$ cat src/rtl/pcs_pkg.sv
// Shared 10GBASE-R PCS constants for the scrambler/descrambler pair.
// Polynomial G(x) = 1 + x^39 + x^58. Taps index the 58-bit state where
// bit 0 holds the most recently shifted-in line bit.
package pcs_pkg;

  localparam int unsigned LFSR_WIDTH     = 58;
  localparam int unsigned TAP_A          = 38;
  localparam int unsigned TAP_B          = 57;
  localparam int unsigned SYNC_BITS      = 58;
  localparam int unsigned SYNC_CNT_WIDTH = 7;

  typedef logic [LFSR_WIDTH-1:0] lfsr_t;

  localparam lfsr_t LFSR_INIT = '1;

endpackage

$ cat src/rtl/pcs_skid_buffer.sv
// Output register plus one skid register with a registered upstream ready.
// Ports:
//   i_clk, i_reset_n       clock, async active-low reset
//   i_data/i_valid/o_ready upstream handshake (o_ready == NOT skid full)
//   o_data/o_valid/i_ready downstream handshake, o_data held while stalled
module pcs_skid_buffer #(
  parameter int unsigned WIDTH = 32
) (
  input  logic             i_clk,
  input  logic             i_reset_n,
  input  logic [WIDTH-1:0] i_data,
  input  logic             i_valid,
  output logic             o_ready,
  output logic [WIDTH-1:0] o_data,
  output logic             o_valid,
  input  logic             i_ready
);

  logic [WIDTH-1:0] skid_q;
  logic [WIDTH-1:0] skid_d;
  logic             skid_full_q;
  logic             skid_full_d;
  logic [WIDTH-1:0] out_d;
  logic             out_valid_d;
  logic             accept;
  logic             out_free;

  assign accept   = i_valid & o_ready;
  assign out_free = ~o_valid | i_ready;

  // Next-state: the skid word always drains first so order is preserved.
  always_comb begin
    skid_d      = skid_q;
    skid_full_d = skid_full_q;
    out_d       = o_data;
    out_valid_d = o_valid;
    if (out_free) begin
      if (skid_full_q) begin
        out_d       = skid_q;
        out_valid_d = 1'b1;
        skid_full_d = 1'b0;
      end else if (accept) begin
        out_d       = i_data;
        out_valid_d = 1'b1;
      end else begin
        out_valid_d = 1'b0;
      end
    end else if (accept) begin
      skid_d      = i_data;
      skid_full_d = 1'b1;
    end
  end

  // State registers.
  always_ff @(posedge i_clk or negedge i_reset_n) begin
    if (!i_reset_n) begin
      skid_q      <= '0;
      skid_full_q <= 1'b0;
      o_data      <= '0;
      o_valid     <= 1'b0;
      o_ready     <= 1'b1;
    end else begin
      skid_q      <= skid_d;
      skid_full_q <= skid_full_d;
      o_data      <= out_d;
      o_valid     <= out_valid_d;
      o_ready     <= ~skid_full_d;
    end
  end

endmodule

$ cat src/rtl/descrambler.sv
// 10GBASE-R receive self-synchronizing descrambler, G(x) = 1 + x^39 + x^58.
// Ports:
//   i_clk, i_reset_n                       clock, async active-low reset
//   i_rx_data/i_rx_data_valid/o_rx_trdy    scrambled words from block sync
//   i_block_lock                           block-sync lock status
//   o_tx_data/o_tx_data_valid/i_tx_trdy    descrambled words to the decoder
//   o_sync_ok                              LFSR filled with >= 58 bits since lock
//   i_bypass                               only with DESCRAMBLER_BYPASS_EN:
//                                          pass words unmodified
// Optional feature macro: DESCRAMBLER_BYPASS_EN.
module descrambler
  import pcs_pkg::*;
#(
  parameter int unsigned DATA_WIDTH = 32
) (
  input  logic                  i_clk,
  input  logic                  i_reset_n,
  input  logic [DATA_WIDTH-1:0] i_rx_data,
  input  logic                  i_rx_data_valid,
  output logic                  o_rx_trdy,
  input  logic                  i_block_lock,
  output logic [DATA_WIDTH-1:0] o_tx_data,
  output logic                  o_tx_data_valid,
  input  logic                  i_tx_trdy,
  output logic                  o_sync_ok
`ifdef DESCRAMBLER_BYPASS_EN
  ,
  input  logic                  i_bypass
`endif
);

  localparam int unsigned SUM_WIDTH = SYNC_CNT_WIDTH + 1;
  localparam logic [SUM_WIDTH-1:0] SYNC_STEP = SUM_WIDTH'(DATA_WIDTH);
  localparam logic [SUM_WIDTH-1:0] SYNC_MAX  = SUM_WIDTH'(SYNC_BITS);

  logic                      accept;
  lfsr_t                     lfsr_q;
  lfsr_t                     lfsr_d;
  lfsr_t                     lfsr_walk;
  logic [DATA_WIDTH-1:0]     desc_data;
  logic [DATA_WIDTH-1:0]     payload;
  logic [SYNC_CNT_WIDTH-1:0] sync_cnt_q;
  logic [SYNC_CNT_WIDTH-1:0] sync_cnt_d;
  logic [SUM_WIDTH-1:0]      sync_sum;
  logic                      sync_ok_d;

  assign accept = i_rx_data_valid & o_rx_trdy;

  // Serial descramble unrolled over the word; the state shifts in the
  // scrambled line bit, which is what makes the receiver self-synchronizing.
  always_comb begin
    lfsr_walk = lfsr_q;
    desc_data = '0;
    for (int unsigned i = 0; i < DATA_WIDTH; i++) begin
      desc_data[i] = i_rx_data[i] ^ lfsr_walk[TAP_A] ^ lfsr_walk[TAP_B];
      lfsr_walk    = {lfsr_walk[LFSR_WIDTH-2:0], i_rx_data[i]};
    end
    lfsr_d = accept ? lfsr_walk : lfsr_q;
  end

  // Word handed to the pipeline.
  always_comb begin
`ifdef DESCRAMBLER_BYPASS_EN
    payload = i_bypass ? i_rx_data : desc_data;
`else
    payload = desc_data;
`endif
  end

  // Sync qualification: loss of lock clears, otherwise count accepted bits.
  always_comb begin
    sync_sum   = {1'b0, sync_cnt_q} + SYNC_STEP;
    sync_cnt_d = sync_cnt_q;
    if (!i_block_lock) begin
      sync_cnt_d = '0;
    end else if (accept) begin
      sync_cnt_d = (sync_sum >= SYNC_MAX) ? SYNC_CNT_WIDTH'(SYNC_BITS)
                                          : SYNC_CNT_WIDTH'(sync_sum);
    end
    sync_ok_d = (sync_cnt_d == SYNC_CNT_WIDTH'(SYNC_BITS));
  end

  // State registers.
  always_ff @(posedge i_clk or negedge i_reset_n) begin
    if (!i_reset_n) begin
      lfsr_q     <= LFSR_INIT;
      sync_cnt_q <= '0;
      o_sync_ok  <= 1'b0;
    end else begin
      lfsr_q     <= lfsr_d;
      sync_cnt_q <= sync_cnt_d;
      o_sync_ok  <= sync_ok_d;
    end
  end

  pcs_skid_buffer #(
    .WIDTH (DATA_WIDTH)
  ) u_skid (
    .i_clk     (i_clk),
    .i_reset_n (i_reset_n),
    .i_data    (payload),
    .i_valid   (i_rx_data_valid),
    .o_ready   (o_rx_trdy),
    .o_data    (o_tx_data),
    .o_valid   (o_tx_data_valid),
    .i_ready   (i_tx_trdy)
  );

endmodule

$ cat config.mk
export PLATFORM = asap7
export DESIGN_NAME = descrambler
export DESIGN_NICKNAME = d
export VERILOG_FILES = /design/src/rtl/pcs_pkg.sv /design/src/rtl/pcs_skid_buffer.sv /design/src/rtl/descrambler.sv
export SDC_FILE = /design/constraint.sdc
export NUM_CORES = 1
export LEC_CHECK = 0
export BUFFER_PORTS_ARGS = -buffer_cell BUFx2_ASAP7_75t_R
export CORE_UTILIZATION = 54
export CORNER = BC
export DETAILED_ROUTE_END_ITERATION = 10
export HOLD_SLACK_MARGIN = 15.0
export PLACE_DENSITY = 0.85
export SETUP_SLACK_MARGIN = 50.0
export SLEW_MARGIN = 20
export SYNTH_ARGS = -nofsm -noshare
export SYNTH_HDL_FRONTEND = slang
export SYNTH_SLANG_ARGS = --single-unit
$ cat constraint.sdc
# times in ps, capacitances in fF
create_clock -name i_clk -period 150 [get_ports i_clk]
set_clock_uncertainty 10 [all_clocks]
set_input_delay 15 -clock i_clk [delete_from_list [all_inputs] [get_ports i_clk]]
set_output_delay 15 -clock i_clk [all_outputs]
set_load 0.5 [all_outputs]
$ cat asap7_excerpts/config.mk
# Some lines of asap7/config.mk
# A value set with ?= is a default, which the design's own settings replace.
export DONT_USE_CELLS          = *x1p*_ASAP7* *xp*_ASAP7*
export DONT_USE_CELLS          += SDF* ICG*
export PLACE_DENSITY ?= 0.60
export MIN_ROUTING_LAYER       ?= M2
export MIN_CLK_ROUTING_LAYER   ?= M4
export MAX_ROUTING_LAYER       ?= M7
$ cat asap7_excerpts/tech.lef
# Some lines of asap7/lef/asap7_tech_1x_201209.lef
LAYER M2
  TYPE ROUTING ;
  DIRECTION HORIZONTAL ;
  WIDTH 0.018 ;
  PITCH 0.045 0.036 ;
END M2
LAYER M3
  TYPE ROUTING ;
  DIRECTION VERTICAL ;
  PITCH 0.036 ;
  WIDTH 0.018 ;
END M3
LAYER M4
  TYPE ROUTING ;
  DIRECTION HORIZONTAL ;
  PITCH 0.048 ;
  WIDTH 0.024 ;
END M4
LAYER M5
  TYPE ROUTING ;
  DIRECTION VERTICAL ;
  PITCH 0.048 ;
  WIDTH 0.024 ;
END M5
LAYER M6
  TYPE ROUTING ;
  DIRECTION HORIZONTAL ;
  PITCH 0.064 ;
  WIDTH 0.032 ;
END M6
LAYER M7
  TYPE ROUTING ;
  DIRECTION VERTICAL ;
  PITCH 0.064 ;
  WIDTH 0.032 ;
  TYPE ROUTING ;
  DIRECTION VERTICAL ;
END M7
# Some lines of asap7/lef/asap7sc7p5t_28_R_1x_220121a.lef
SITE asap7sc7p5t
  CLASS CORE ;
  SIZE 0.054 BY 0.270 ;
END asap7sc7p5t
$ cat asap7_excerpts/setRC.tcl
# Some lines of asap7/setRC.tcl
# kohm/um and fF/um, for estimates until the routed wires are extracted.
set_layer_rc -layer M2 -resistance 4.62311E-02 -capacitance 1.84542E-01
set_layer_rc -layer M3 -resistance 3.63251E-02 -capacitance 1.53955E-01
set_layer_rc -layer M4 -resistance 2.03083E-02 -capacitance 1.89434E-01
set_layer_rc -layer M5 -resistance 1.93005E-02 -capacitance 1.71593E-01
set_layer_rc -layer M6 -resistance 1.18619E-02 -capacitance 1.76146E-01
set_layer_rc -layer M7 -resistance 1.25311E-02 -capacitance 1.47030E-01
set_wire_rc -signal -resistance 3.23151E-02 -capacitance 1.73323E-01
set_wire_rc -clock -resistance 5.13971E-02 -capacitance 1.44549E-01
$ cat asap7_excerpts/cells.lib
/* An excerpt, not the whole library; the values are those that the flow read. It holds, for a
   selection of cell families, the type with the most total area after synthesis (run 1). Some cells
   of the worst setup path after layout (run 1) are included. Some of that path's arcs have their
   delay table, with only the index points near the path's slews and loads. Where several tables fit
   an arc's edges, the slowest sets its delay; tables that set no delay on this path are left out.
   Units and nominal conditions, the same in each file, are given once. Other cells, attributes and
   tables are omitted. */
/* asap7/lib/NLDM/asap7sc7p5t_AO_RVT_FF_nldm_211120.lib.gz */
library (asap7sc7p5t_AO_RVT_FF_nldm_211120) {
  delay_model : table_lookup;
  capacitive_load_unit (1,ff);
  leakage_power_unit : "1pW";
  time_unit : "1ps";
  voltage_unit : "1V";
  nom_temperature : 0;
  nom_voltage : 0.77;
  operating_conditions (PVT_0P77V_0C) {
    process : 1;
    temperature : 0;
    voltage : 0.77;
  }
  cell (AO21x1_ASAP7_75t_R) {
    area : 0.08748;
    leakage_power () {
      value : 82.0151;
    }
    pin (Y) {
      direction : output;
      function : "(A1 * A2) + (B)";
    }
    pin (A1) {
      direction : input;
      capacitance : 0.620008;
    }
    pin (A2) {
      direction : input;
      capacitance : 0.634173;
    }
    pin (B) {
      direction : input;
      capacitance : 0.634463;
    }
  }
}
/* asap7/lib/NLDM/asap7sc7p5t_INVBUF_RVT_FF_nldm_220122.lib.gz */
library (asap7sc7p5t_INVBUF_RVT_FF_nldm_211120) {
  lu_table_template (delay_template_7x7_x1) {
    variable_1 : input_net_transition;
    variable_2 : total_output_net_capacitance;
  }
  cell (BUFx3_ASAP7_75t_R) {
    area : 0.08748;
    pin (Y) {
      direction : output;
      function : "A";
      timing () {
        related_pin : "A";
        timing_sense : positive_unate;
        timing_type : combinational;
        cell_rise (delay_template_7x7_x1) {
          index_1 ("10, 20, 40");
          index_2 ("2.88, 5.76, 11.52, 23.04");
          values ( \
            "14.7776, 17.6644, 22.9715, 33.2555", \
            "17.495, 20.3944, 25.6585, 35.9459", \
            "21.1285, 24.0605, 29.4169, 39.6587" \
          );
        }
      }
    }
    pin (A) {
      direction : input;
      capacitance : 0.693513;
    }
  }
  cell (INVx2_ASAP7_75t_R) {
    area : 0.05832;
    pin (Y) {
      direction : output;
      function : "!A";
      timing () {
        related_pin : "A";
        timing_sense : negative_unate;
        timing_type : combinational;
        cell_rise (delay_template_7x7_x1) {
          index_1 ("10, 20");
          index_2 ("2.88, 5.76");
          values ( \
            "8.52927, 12.3304", \
            "11.2629, 15.8389" \
          );
        }
      }
    }
    pin (A) {
      direction : input;
      capacitance : 1.32045;
    }
  }
}
/* asap7/lib/NLDM/asap7sc7p5t_OA_RVT_FF_nldm_211120.lib.gz */
library (asap7sc7p5t_OA_RVT_FF_nldm_211120) {
  lu_table_template (delay_template_7x7_x1) {
    variable_1 : input_net_transition;
    variable_2 : total_output_net_capacitance;
  }
  cell (OA211x2_ASAP7_75t_R) {
    area : 0.11664;
    pin (Y) {
      direction : output;
      function : "(A1 * B * C) + (A2 * B * C)";
      timing () {
        related_pin : "B";
        timing_sense : positive_unate;
        timing_type : combinational;
        when : "(A1 * A2 * C)";
        cell_fall (delay_template_7x7_x1) {
          index_1 ("10, 20");
          index_2 ("1.44, 2.88");
          values ( \
            "27.1545, 30.0301", \
            "30.2822, 33.1619" \
          );
        }
      }
    }
    pin (A1) {
      direction : input;
      capacitance : 0.541166;
    }
    pin (A2) {
      direction : input;
      capacitance : 0.570419;
    }
    pin (B) {
      direction : input;
      capacitance : 0.437017;
    }
    pin (C) {
      direction : input;
      capacitance : 0.447261;
    }
  }
}
/* asap7/lib/NLDM/asap7sc7p5t_SIMPLE_RVT_FF_nldm_211120.lib.gz */
library (asap7sc7p5t_SIMPLE_RVT_FF_nldm_250407) {
  lu_table_template (delay_template_7x7) {
    variable_1 : input_net_transition;
    variable_2 : total_output_net_capacitance;
  }
  cell (NAND2x2_ASAP7_75t_R) {
    area : 0.1458;
    pin (Y) {
      direction : output;
      function : "(!A) + (!B)";
      timing () {
        related_pin : "A";
        timing_sense : negative_unate;
        timing_type : combinational;
        cell_fall (delay_template_7x7) {
          index_1 ("10, 20");
          index_2 ("5.76, 11.52");
          values ( \
            "11.1602, 17.0432", \
            "12.9205, 19.0294" \
          );
        }
      }
    }
    pin (A) {
      direction : input;
      capacitance : 2.09909;
    }
    pin (B) {
      direction : input;
      capacitance : 2.22176;
    }
  }
  cell (OR4x1_ASAP7_75t_R) {
    area : 0.10206;
    pin (Y) {
      direction : output;
      function : "(A) + (B) + (C) + (D)";
      timing () {
        related_pin : "B";
        timing_sense : positive_unate;
        timing_type : combinational;
        cell_fall (delay_template_7x7) {
          index_1 ("10, 20");
          index_2 ("0.72, 1.44");
          values ( \
            "24.6858, 27.5613", \
            "26.8262, 29.6945" \
          );
        }
      }
    }
    pin (A) {
      direction : input;
      capacitance : 0.65693;
    }
    pin (B) {
      direction : input;
      capacitance : 0.613645;
    }
    pin (C) {
      direction : input;
      capacitance : 0.612334;
    }
    pin (D) {
      direction : input;
      capacitance : 0.630443;
    }
  }
  cell (XNOR2x2_ASAP7_75t_R) {
    area : 0.16038;
    cell_leakage_power : 154.365;
    leakage_power () {
      value : 154.365;
    }
    pin (Y) {
      direction : output;
      function : "(A * B) + (!A * !B)";
    }
    pin (A) {
      direction : input;
      capacitance : 1.08224;
    }
    pin (B) {
      direction : input;
      capacitance : 1.01434;
    }
  }
}
/* asap7/lib/NLDM/asap7sc7p5t_SEQ_RVT_FF_nldm_220123.lib */
library (asap7sc7p5t_SEQ_RVT_FF_nldm_220123) {
  lu_table_template (delay_template_7x7) {
    variable_1 : input_net_transition;
    variable_2 : total_output_net_capacitance;
  }
  cell (DFFASRHQNx1_ASAP7_75t_R) {
    area : 0.37908;
    leakage_power () {
      value : 190.671;
    }
    pin (QN) {
      direction : output;
      function : "IQN";
      timing () {
        related_pin : "CLK";
        timing_sense : non_unate;
        timing_type : rising_edge;
        cell_fall (delay_template_7x7) {
          index_1 ("5, 10, 20");
          index_2 ("0.72, 1.44, 2.88");
          values ( \
            "36.5224, 40.4407, 46.7566", \
            "38.0546, 41.9779, 48.2945", \
            "40.8568, 44.7739, 51.0991" \
          );
        }
      }
    }
    pin (CLK) {
      direction : input;
      capacitance : 0.503152;
    }
    pin (D) {
      direction : input;
      capacitance : 0.623429;
    }
    pin (RESETN) {
      direction : input;
      capacitance : 0.802909;
    }
    pin (SETN) {
      direction : input;
      capacitance : 1.16446;
    }
    ff (IQN,IQNN) {
      clear : "!SETN";
      clocked_on : "CLK";
      next_state : "!D";
      preset : "!RESETN";
    }
  }
}
# Word-level counts from Yosys, hierarchy flattened

Index checks and enable logic that the tools add are counted.

Bits in writable memories: 0
Input port bits: 37
Memories: 0
Latch bits: 0
Logic and storage cells: 92
Flip-flop bits (word level): 133
ROM bits: 0

Add/subtract/negate cells: 1
Reduce and logical (&&, ||, !) cells: 3
Multipliers: 0
Bitwise logic cells: 69
Shift operators: 0
Mux-type cells: 9
Order comparisons: 1
Eq/ne operators: 1
Div/mod/pow operators: 0

Operator list:

| cell                                                | number |
|---|---|
| two-way mux 32 bit                                  | 2 |
| bitwise XOR 1 bit                                   | 64 |
| two-way mux 7 bit                                   | 3 |
| adder 7 x 6 -> 8 bit, second input constant         | 1 |
| >= comparator 8 x 6 -> 1 bit, second input constant | 1 |
| equality test 7 x 6 -> 1 bit, second input constant | 1 |
| two-way mux 1 bit                                   | 4 |
| AND reduction 2 bit                                 | 2 |
| inverter 1 bit                                      | 3 |
| nonzero test 2 bit                                  | 1 |
| bitwise AND 1 bit                                   | 1 |
| bitwise OR 1 bit                                    | 1 |

# Logic depth before layout (Yosys ltp)

Gate-level depths: netlist (run 1).

Depth after elaboration: 6
Mapped depth: 6

# Modules after synthesis

A second synthesis (run 1) with hierarchy kept.

Cells, all modules: 616
Area total of the unflattened synthesis: 99.042 um2

By module, submodules not included:

| module          | area an instance (um2) | sequential area each (um2) | times used | cells each |
|---|---|---|---|---|
| descrambler     | 49.572                 | 25.019                     | 1          | 289 |
| pcs_skid_buffer | 49.470                 | 25.398                     | 1          | 327 |

# Least setup slack after synthesis (run 1)

OpenSTA, ideal clock, no wires.

Path type: register to register
Start point: reg u_skid.o_valid
End point: reg u_skid.skid_q[2]
Cell stages (with the launch flop): 6
Clock period less this slack: 159.6 ps
Data arrival time: 134.9 ps
Required time: 125.3 ps
Setup slack: -9.6 ps
Buffers on the path: 2
Setup time: 14.7 ps
Path through: DFFASRHQNx1 > NOR2x2 > AND3x1 > BUFx6f > BUFx2 > AO21x1

Cells in the longest elaborated chain, start to end: 4

Ends and longest elaborated chain:

| element                       | RTL line              | RTL |
|---|---|---|
| start: declaration            | pcs_skid_buffer.sv:15 | `output logic o_valid,` |
| start signal: assignment      | pcs_skid_buffer.sv:66 | `o_valid <= out_valid_d;` |
| inverter 1 bit                | pcs_skid_buffer.sv:29 | `assign out_free = ~o_valid \| i_ready;` |
| bitwise OR 1 bit              | pcs_skid_buffer.sv:29 |  |
| inverter 1 bit (no line)      | -                     |  |
| AND reduction 2 bit (no line) | -                     |  |
| end signal: assignment        | pcs_skid_buffer.sv:63 | `skid_q <= skid_d;` |
| end: declaration              | pcs_skid_buffer.sv:19 | `logic [WIDTH-1:0] skid_q;` |

No other way between the ends.
A chain may end at the register's enable or synchronous reset.

# Worst setup path after layout (run 1)

Start point: reg u_skid.o_ready
End point: reg u_skid.o_data[3]

Cells in the longest elaborated chain, start to end: 3

Ends and longest elaborated chain:

| element                       | RTL line              | RTL |
|---|---|---|
| start: declaration            | pcs_skid_buffer.sv:13 | `output logic o_ready,` |
| start signal: assignment      | pcs_skid_buffer.sv:67 | `o_ready <= ~skid_full_d;` |
| bitwise AND 1 bit             | pcs_skid_buffer.sv:28 | `assign accept = i_valid & o_ready;` |
| nonzero test 2 bit (no line)  | -                     |  |
| AND reduction 2 bit (no line) | -                     |  |
| end signal: assignment        | pcs_skid_buffer.sv:65 | `o_data <= out_d;` |
| end: declaration              | pcs_skid_buffer.sv:14 | `output logic [WIDTH-1:0] o_data,` |

No other way between the ends.

# Use of the excerpt's cells after synthesis (run 1)

Cells by type:

| library cell                  | number | area of all instances (um2) |
|---|---|---|
| DFFASRHQNx1                   | 133    | 50.418 |
| XNOR2x2                       | 30     | 4.811 |
| AO21x1                        | 54     | 4.724 |
| OA211x2                       | 24     | 2.799 |
| OR4x1                         | 20     | 2.041 |
| BUFx3                         | 12     | 1.050 |
| NAND2x2                       | 1      | 0.146 |
| INVx2                         | 2      | 0.117 |
| types not in the excerpt (21) | 318    | 30.545 |
| all cells                     | 594    | 96.651 |

# Cell delays on the worst setup path of the routed design (run 1)

With extracted wires. A load is pins plus wire; the timer also models wire resistance, so a delay can differ from the table's value at that load.

Path type: register to register
Launch clock arrival: 61.7 ps

Arcs:

| library cell | arc     | edge in and out | input wire delay (ps) | slew at the input (ps) | fanout | output load (fF) | cell delay (ps) | output arrival (ps) |
|---|---|---|---|---|---|---|---|---|
| DFFASRHQNx1  | CLK->QN | rise->fall      | 0.0                   | 12.4                   | 1      | 1.54             | 43.0            | 104.7 |
| INVx2        | A->Y    | fall->rise      | 0.1                   | 19.7                   | 2      | 3.25             | 11.6            | 116.5 |
| BUFx3        | A->Y    | rise->rise      | 0.2                   | 14.8                   | 5      | 7.85             | 20.6            | 137.2 |
| NAND2x2      | A->Y    | rise->fall      | 0.7                   | 19.7                   | 7      | 10.01            | 16.9            | 154.9 |
| BUFx6f       | A->Y    | fall->fall      | 0.4                   | 31.2                   | 7      | 6.68             | 20.4            | 175.7 |
| OR4x1        | B->Y    | fall->fall      | 1.8                   | 11.9                   | 1      | 0.86             | 25.6            | 203.2 |
| OA211x2      | B->Y    | fall->fall      | 0.1                   | 10.7                   | 1      | 0.72             | 25.9            | 229.2 |

Data arrival time: 229.3 ps
Required time: 195.9 ps
Setup slack: -33.4 ps

==> flow_summary.toml, run 1 <==
[placement]
hpwl_um = 1449
placed_cell_area_um2 = 115.1
post-place-ws_ps = -14.35
port_buffers = 71
gp_congestion = 0.5628

[finish]
area_growth_pct = 46.76
diodes = 0
fin_util_pct = 80.38
drive_gt1_share_pct = 46.44
final_area_um2 = 141.8
final_nets = 1133

[logic_synthesis]
synth.yosys.seq_area_share_pct = 52.16
avgSynthCellArea_um2 = 0.1627
syn-instance-count = 594
synth_seq_cells = 133
ys_types = 29
synthesis.area_um2 = 96.65
yosysWarnings = 1

[drt]
drt-m2-wl_um = 759
dr.pass1.iters = 5
viasPerCell = 6.808
route.detailed.drc = 0
top_layer = "M6"
wl_um = 2821
vias = 8217
ant_nets = 0
wl_m3_um = 1560
wl_per_cell_um = 2.337
drt-initial-drc-count = 227
wl_m4_um = 417

[clock_network]
cts_buffers = 17
cts_buffer_depth = 2
clk_pin_slew_worst_paths_ps = 12
cts_sinks = 133
htree_levels = 4
clockRootBuffer = "BUFx4"
clk_latency_ps = 63
cts_tree = "built"

[sta]
post-route-period-util_pct = 122.3
hold_viol = 3
fin_hold_ws_ps = -22.04
setup_tns_ps = -3323
worst_slew_pin_slew_ps = 96.93
setup_viol = 150
rsz0062_at_grt = "true"
fin_crit_ps = 183.4
slew_headroom_pct = 69.71
slew_viol_final = 0
max_freq_ghz = 5.452
final.setup.worst_slack_ps = -33.43

[critical_path]
cp-end-kind = "flop"
worstPathArrival_ps = 229
required_ps = 196
critPathLaunchType = "flop"
path_class = "flop to flop"
worstPathMaxFanout = 7

[job]
max_cap_violations = 0

[floorplan]
die_area_um2 = 236.5
die_y_um = 15.38
die_w_um = 15.38
start_util_pct = 54.77
rows = 49
fp.coreArea_um2 = 176.5
num_io_pins = 72

[global_route]
grt_pass1_vias = 7489
grt_max_degree = 51
overflow = 0
grt_use_total_pct = 14.23
grt_pass1_wl_um = 4058

[pwr]
power.leakage_nw = 75.71
p_total_mw = 5.961
ir_drop_mv = 14.64
p_per_area_nw_per_um2 = 42020

[outcome]
violations = "hold timing, setup timing"
status = "complete, but fails checks"

[worst_hold_path]
hold_class = "input port to flop"
==> final timing paths <==
kind | start | end | slack, ps | cells past startpoint
max in group asynchronous | i_reset_n | lfsr_q[10]$_DFFE_PN1P_ | 53 | 7
min in group asynchronous | i_reset_n | u_skid.o_data[15]$_DFFE_PN0P_ | 15 | 6
worst max register to register | u_skid.o_ready$_DFF_PN1_ | u_skid.o_data[3]$_DFFE_PN0P_ | -33 | 6
worst min-delay path | i_tx_trdy | u_skid.skid_full_q$_DFF_PN0_ | -22 | 3
worst min register to register | u_skid.skid_q[20]$_DFFE_PN0P_ | u_skid.skid_q[20]$_DFFE_PN0P_ | 29 | 1
worst max-delay path | u_skid.o_ready$_DFF_PN1_ | u_skid.o_data[3]$_DFFE_PN0P_ | -33 | 6
==> cell usage after synthesis, drive strengths merged <==
master	count	area, µm²
INV	64	2.829
AND2	3	0.2624
TIEHI	1	0.04374
BUF	41	3.528
DFFASRHQN	133	50.42
AO22	1	0.1312
XOR2	12	1.925
OA211	24	2.799
AOI221	12	2.449
OR3	32	2.799
OAI21	12	1.400
AOI21	27	3.149
AO21	55	4.826
XNOR2	52	8.661
OR4	20	2.041
AND4	1	0.1021
OR2	2	0.1750
NAND2	2	0.2333
NOR2	53	4.695
OA21	4	0.4082
AND3	43	3.776
==> through the flow <==
stage               cells  hold slack [ps]
floorplan             726           -20.79
global placement      934            21.21
detailed placement    934            21.63
CTS                  1179           -25.50
global route         1207           -23.44
finish               1207           -22.04
==> power breakdown <==
group | leakage [nW] | internal [mW] | total (mW) | switching [mW]
logic | 55.0 | 1.43 | 2.37 | 0.938
clock network | 5.08 | 0.959 | 1.52 | 0.560
registers | 15.6 | 1.76 | 2.07 | 0.307
total | 75.7 | 4.16 | 5.96 | 1.81
==> final cells by class <==
cell class                 instances  area [µm²]
clock inverter                     5      0.3791
timing repair buffer             392       33.71
sequential                       133       50.42
inverter                          64       2.829
fill                             590       34.61
tap                               98       2.858
tie                              133       5.817
clock buffer                      27       5.147
multi-input combinational        355       40.69
==> sequential cells by signal, indices dropped and copies added, names as in the netlist <==
| signal | cells |
|---|---|
| lfsr_q | 58 |
| o_sync_ok | 1 |
| sync_cnt_q | 7 |
| u_skid.o_data | 32 |
| u_skid.o_ready | 1 |
| u_skid.o_valid | 1 |
| u_skid.skid_full_q | 1 |
| u_skid.skid_q | 32 |
==> placed cells by master, fill, tap and decap left out, drive strengths merged, types with 20 or more instances in the layout <==
cell       instances
BUF              419
DFFASRHQN        133
INV               69
OR3               32
TIEHI            133
AND3              43
XNOR2             52
OR4               20
NOR2              53
AO21              55
OA211             24
AOI21             27
==> cells by family (layout without fill, tap and decap cells) <==
family                 count (synthesis)  after routing  share of synthesized area [%]
AO/OA/AOI/OAI                        135            135                          15.69
AND/OR/NAND/NOR                      156            156                          14.57
XOR/XNOR                              64             64                          10.95
buffers and inverters                105            488                          6.577
flip-flops                           133            133                          52.16
other                                  1            133                        0.04526
==> critical path, cell delays in order, from the launching register on <==
cell and delay, ps:
DFFASRHQNx1 43, INVx2 12, BUFx3 21, NAND2x2 17, BUFx6f 20, OR4x1 26, OA211x2 26
==> layer usage <==
layer	global-route usage, %	vias to the layer above
M2	29.83	4417
M3	32.08	892
M1	-	2829
M5	3.490	5
M7	0	-
M4	3.646	74
M6	0	0
==> repair_timing <==
item	in CTS	in global routing
cloned	6	1
setup endpoints to repair	168	168
pin swaps	4	2
resized for setup	74	8
setup buffers	33	22
hold endpoints to repair	266	43
hold buffers	174	5
Power figures use the tool's default switching activity.
==> inputs of run 2 (changes only) <==
--- a/config.mk
+++ b/config.mk
@@ -6,11 +6,12 @@
 export NUM_CORES = 1
 export LEC_CHECK = 0
 export BUFFER_PORTS_ARGS = -buffer_cell BUFx2_ASAP7_75t_R
-export CORE_UTILIZATION = 54
+export CAP_MARGIN = 10
+export CORE_UTILIZATION = 30
 export CORNER = BC
 export DETAILED_ROUTE_END_ITERATION = 10
 export HOLD_SLACK_MARGIN = 15.0
-export PLACE_DENSITY = 0.85
+export PLACE_DENSITY = 0.57
 export SETUP_SLACK_MARGIN = 50.0
 export SLEW_MARGIN = 20
 export SYNTH_ARGS = -nofsm -noshare
==> constraint.sdc (replaced) <==
# times in ps, capacitances in fF
create_clock -name i_clk -period 150 [get_ports i_clk]
set_clock_uncertainty 10 [all_clocks]
set_input_delay 15 -clock i_clk [delete_from_list [all_inputs] [get_ports i_clk]]
set_output_delay 15 -clock i_clk [all_outputs]
set_load 10 [all_outputs]
==> run 2 against run 1 <==
Effect of this change:
- the flow still finishes with violations (hold timing, setup timing)
- power is 12% higher
- first-iteration DRC count down 43%
- worst hold slack got worse by 0.49 ps
- die area rose by 68%
- non-clock buffer count increased by 28
- fmax is 2.8% higher
- sequential share of layout area decreased by 2.8 points
- global-route usage down 6.1 points
- critical endpoint is now lfsr_q[14]$_DFFE_PN1P_
- largest power group unchanged
==> flow_summary.toml, run 2 (synthesis gave the netlist of run 1 again) <==
[clock_network]
cts_tree = "built"
cts_buffers = 17
htree_levels = 4
cts_sinks = 133
clockRootBuffer = "BUFx4"
clk_pin_slew_worst_paths_ps = 11
cts_buffer_depth = 2
clk_latency_ps = 62

[critical_path]
cp-end-kind = "flop"
worstPathArrival_ps = 215
rr_startpoint = "u_skid.o_ready$_DFF_PN1_"
r2r_slack_ps = -28
critPathLaunchType = "flop"
critPathLaunch = "u_skid.o_ready$_DFF_PN1_"
r2r_end = "lfsr_q[14]$_DFFE_PN1P_"
worstPathMaxFanout = 7
cp-endpoint = "lfsr_q[14]$_DFFE_PN1P_"
path_class = "flop to flop"
required_ps = 187
r2r_cells = 7

[floorplan]
die_y_um = 19.95
die_area_um2 = 398.0
start_util_pct = 30.34
fp.coreArea_um2 = 318.5
rows = 66
die_w_um = 19.95
num_io_pins = 72

[pwr]
cell_internal_pwr_mw = 4.253
p_total_mw = 6.685
pwr-share-clk_pct = 20.6
pwr-share-seq_pct = 31.1
power.leakage_nw = 87.48
p_sw_mw = 2.432
switching_share_pct = 36.39
combPwrFrac_pct = 48.3
ir_drop_mv = 10.52
p_per_area_nw_per_um2 = 43420

[outcome]
status = "complete, but fails checks"
violations = "hold timing, setup timing"

[drt]
vias = 7963
viasPerCell = 6.265
route.detailed.drc = 0
ant_nets = 0
wl_um = 2652
dr.pass1.iters = 4
wl_per_cell_um = 2.087
drt-initial-drc-count = 129

[finish]
seqCellArea_um2 = 50.42
largest_reg_flops = 58
multiInputGateArea_um2 = 43.61
regMostFlops = "lfsr_q"
n_fill_cell = 1521
reg_top3 = "lfsr_q (58), u_skid.o_data (32), u_skid.skid_q (32)"
diodes = 0
area_growth_pct = 59.30
final_common_cell = "BUFx2"
final_nets = 1164
drive_gt1_share_pct = 52.15
layout_common_cells = "BUFx2 (214), DFFASRHQNx1 (133), TIEHIx1 (133)"

[global_route]
overflow = 0
grt_pass1_wl_um = 3979
grt_max_degree = 34
grt_pass1_vias = 7226
grt_use_total_pct = 8.173

[sta]
setup_viol = 166
worst_slew_pin_slew_ps = 87.96
fin_crit_ps = 178.4
slew_headroom_pct = 72.51
rsz0062_at_grt = "true"
post-route-period-util_pct = 118.9
max_freq_ghz = 5.606
hold_viol = 3
setup_tns_ps = -3073
slew_viol_final = 0
fin_hold_ws_ps = -22.53
final.setup.worst_slack_ps = -28.38

[worst_hold_path]
hold_class = "input port to flop"

[job]
max_cap_violations = 0

[placement]
port_buffers = 71
post-place-ws_ps = -14.63
hpwl_um = 1575
gp_congestion = 0.5461
[run 2: cell types whose count changed in the layout (fill, tap and decap cells not counted), sizes merged]
cell | before | now
INV | 69 | 75
NOR2 | 53 | 54
AND3 | 43 | 45
BUF | 419 | 440
[run 2: power by group through the flow]
stage	sequential, mW	combinational (mW)	clock, mW
floorplan	2.05	1.76	0
global placement	2.07	2.33	0
detailed placement	2.07	2.34	0
CTS	2.05	3.10	1.38
global route	2.10	3.33	1.43
finish	2.08	3.23	1.38
[run 2: what timing repair did]
item,4_1_cts,5_1_grt
setup buffers,42,12
hold endpoints to repair,260,41
hold buffers,180,1
gates cloned,24,7
resized for setup,207,61
pin swaps,14,23
endpoints found under the setup margin,168,188
[run 2: how the worst min path moves through the flow]
stage               startpoint                           end  slack [ps]  cells after the start
global route         i_tx_trdy  u_skid.skid_full_q$_DFF_PN0_         -25                      3
global placement     i_reset_n  u_skid.skid_q[8]$_DFFE_PN0P_           6                      1
CTS                  i_tx_trdy  u_skid.skid_full_q$_DFF_PN0_         -23                      3
floorplan            i_reset_n         lfsr_q[0]$_DFFE_PN1P_         -21                      0
finish               i_tx_trdy  u_skid.skid_full_q$_DFF_PN0_         -23                      3
detailed placement   i_reset_n  u_skid.skid_q[8]$_DFFE_PN0P_           6                      1
[run 2: layout make-up]
type / count / area share (%)
Clock inverter: 11 / 0.5871
Multi-Input combinational cell: 358 / 28.32
Tie cell: 133 / 3.778
Tap cell: 132 / 2.500
Sequential cell: 133 / 32.75
Timing Repair Buffer: 420 / 27.52
Inverter: 64 / 1.941
Clock buffer: 20 / 2.604
[run 2: stage by stage]
step | util (%) | instances | area (µm²)
global route | 48.34 | 1271 | 154.0
global placement | 36.63 | 974 | 116.7
finish | 48.34 | 1271 | 154.0
CTS | 46.75 | 1251 | 148.9
floorplan | - | 726 | 103.4
detailed placement | 36.63 | 974 | 116.7
[run 2: worst max-delay path, cell delays in order, from the launching register on]
cell         delay, ps
DFFASRHQNx1         42
INVx2               10
BUFx6f              17
AND2x4              19
BUFx6f              16
BUFx24              20
NOR2x2               8
AO21x1              13
[run 2: per-layer routing]
metal	routed length, µm	GRT usage (%)
M2	994	19.71
M3	1330	16.35
M4	267	2.089
M5	59	1.806
M6	0	0
M7	0	0
==> inputs of run 3 (changes only) <==
--- a/config.mk
+++ b/config.mk
@@ -5,6 +5,7 @@
 export SDC_FILE = /design/constraint.sdc
 export NUM_CORES = 1
 export LEC_CHECK = 0
+export ABC_AREA = 1
 export BUFFER_PORTS_ARGS = -buffer_cell BUFx2_ASAP7_75t_R
 export CAP_MARGIN = 10
 export CORE_UTILIZATION = 30
==> run 3 against run 2 <==
Effect of this change:
- the run ends with setup timing unresolved
- count of clock-buffer cells in the layout grew 8
- sequential power is essentially flat
- global-route usage shrank 0.86 points
- sequential share of layout area grew 0.88 points
- register-to-register slack lost 3 ps
- critical endpoint is now u_skid.o_data[8]$_DFFE_PN0P_
==> flow_summary.toml, run 3 <==
[outcome]
status = "complete, but fails checks"
violations = "setup timing"

[worst_hold_path]
hold_class = "input port to flop"
worst_hold_startpoint = "i_rx_data[22]"

[sta]
hold_viol = 0
max_freq_ghz = 5.510
final.setup.worst_slack_ps = -31.50
slew_headroom_pct = 81.18
setup_tns_ps = -3691
fin_crit_ps = 181.5
worst_slew_pin_slew_ps = 60.23
setup_viol = 167
slew_viol_final = 0
rsz0062_at_grt = "true"
post-route-period-util_pct = 121.0

[pwr]
ir_drop_mv = 11.81
combPwrFrac_pct = 46.3
p_sw_mw = 2.383
pwr-share-clk_pct = 22.1
p_total_mw = 6.667
pwr-share-seq_pct = 31.6
switching_share_pct = 35.74
cell_internal_pwr_mw = 4.285
p_per_area_nw_per_um2 = 44460
power.leakage_nw = 83.92

[finish]
final_common_cell = "BUFx2"
final_area_um2 = 150.0
regMostFlops = "lfsr_q"
drive_gt1_share_pct = 55.63
layout_common_cells = "BUFx2 (221), DFFASRHQNx1 (133), TIEHIx1 (133)"
largest_reg_flops = 58
area_growth_pct = 53.42
fin_util_pct = 46.80
diodes = 0
final_nets = 1120
reg_top3 = "lfsr_q (58), u_skid.o_data (32), u_skid.skid_q (32)"

[clock_network]
clk_pin_slew_worst_paths_ps = 13
cts_buffer_depth = 2
htree_levels = 4
cts_sinks = 133
cts_tree = "built"
clk_latency_ps = 62
clockRootBuffer = "BUFx4"
cts_buffers = 17

[logic_synthesis]
ys_types = 24
synthTopCellsByArea = "DFFASRHQNx1 (52%), XOR2x2 (11%), AO21x1 (8.1%)"
post-synth-top-count-cell = "DFFASRHQNx1"
synthTopCellsByCount = "DFFASRHQNx1 (133), AO21x1 (90), NOR2x1 (71), XOR2x2 (64), INVx1 (42)"
synth.largest_area_cell = "DFFASRHQNx1"
async_flop_share_pct = 100.0
yosysWarnings = 1
synth.yosys.seq_area_share_pct = 51.58
syn-instance-count = 585
yosys_most_used_dff = "DFFASRHQNx1"
synthesis.area_um2 = 97.74
synth_top_area_share_pct = 51.58
synth_seq_cells = 133
avgSynthCellArea_um2 = 0.1671

[floorplan]
num_io_pins = 72
die_w_um = 20.05
rows = 66
fp.coreArea_um2 = 320.4
die_y_um = 20.05
die_area_um2 = 402.0
start_util_pct = 30.50

[critical_path]
worstPathArrival_ps = 218
path_class = "flop to flop"
required_ps = 186
critPathLaunch = "u_skid.o_valid$_DFFE_PN0P_"
rr_startpoint = "u_skid.o_valid$_DFFE_PN0P_"
cp-end-kind = "flop"
critPathLaunchType = "flop"
worstPathMaxFanout = 6

[placement]
placed_cell_area_um2 = 117.3
post-place-ws_ps = -16.18
port_buffers = 71
hpwl_um = 1554
gp_congestion = 0.5485

[global_route]
grt_pass1_wl_um = 3735
grt_max_degree = 31
grt_pass1_vias = 7118
overflow = 0
grt_use_total_pct = 7.316

[drt]
wl_per_cell_um = 1.935
viasPerCell = 6.096
wl_um = 2370
route.detailed.drc = 0
ant_nets = 0
wl_m4_um = 192
dr.pass1.iters = 4
drt-m2-wl_um = 921
vias = 7468
wl_m3_um = 1212
drt-initial-drc-count = 152

[job]
max_cap_violations = 0
## run 3: cell types whose count changed after synthesis, sizes merged, moves of 30 or more
cell / change
XNOR2: -52
XOR2: +52
AND3: -43
NAND2: +38
AO21: +35
AOI22: +32
OR3: -32
OA21: +30
## run 3: final cells by class
class | count | area [µm²]
timing repair buffer | 382 | 37.73
clock inverter | 1 | 0.07290
clock buffer | 28 | 5.220
tie | 133 | 5.817
inverter | 45 | 2.639
sequential | 133 | 50.42
multi-input combinational | 371 | 44.21
fill | 1534 | 170.5
tap | 132 | 3.849
## run 3: logic make-up after synthesis
kind of cell / Yosys count / synth area share, %
AO/OA/AOI/OAI: 187 / 20.08
flip-flops: 133 / 51.58
AND/OR/NAND/NOR: 120 / 11.14
buffers and inverters: 80 / 6.653
XOR/XNOR: 64 / 10.50
other: 1 / 0.04475
## run 3: per-layer routing
metal | vias to the layer above | GRT usage, % | part of all wire, %
M1 | 2766 | - | -
M2 | 4258 | 17.01 | 39
M3 | 391 | 15.16 | 51
M4 | 53 | 1.991 | 8.1
M5 | 0 | 1.425 | 1.8
M6 | 0 | 0 | 0
M7 | - | 0 | 0
## run 3: worst max-delay path, cell delays in order (launching register included)
cell         delay (ps)
DFFASRHQNx1          44
NOR2x1               23
NOR2x2               27
BUFx6f               21
BUFx6f               13
OA21x2               14
AOI22x1              10
## run 3: power groups by stage
stage	Sequential [mW]	Clock [mW]	Combinational [mW]
2_1_floorplan	2.11	0	1.90
3_3_place_gp	2.16	0	2.30
3_5_place_dp	2.15	0	2.31
4_1_cts	2.10	1.49	3.04
5_1_grt	2.13	1.53	3.19
6_report	2.11	1.47	3.09
## run 3: through the flow
stage / cells / hold WS, ps
after global routing: 1225 / 14.37
final: 1225 / 15.91
after floorplan: 717 / -20.79
after CTS: 1216 / 15.26
after detailed placement: 952 / 8.978
after global placement: 952 / 9.170
## run 3: timing repair
| action | CTS | global route |
|---|---|---|
| setup endpoints to repair | 168 | 168 |
| hold buffers | 182 | 1 |
| pin swaps | 9 | 18 |
| gates cloned | 10 | 2 |
| gates resized for setup | 187 | 32 |
| endpoints found under the hold margin | 266 | 6 |
| setup buffers | 43 | 6 |
## run 3: worst paths after layout
check | end | slack [ps] | cells after the start
setup / recovery | u_skid.o_data[8]$_DFFE_PN0P_ | -32 | 6
max in group asynchronous | lfsr_q[24]$_DFFE_PN1P_ | 59 | 7
hold reg to reg | lfsr_q[34]$_DFFE_PN1P_ | 28 | 1
min in group asynchronous | u_skid.o_data[17]$_DFFE_PN0P_ | 19 | 7
hold / removal | u_skid.o_data[22]$_DFFE_PN0P_ | 16 | 7
setup reg to reg | u_skid.o_data[8]$_DFFE_PN0P_ | -32 | 6
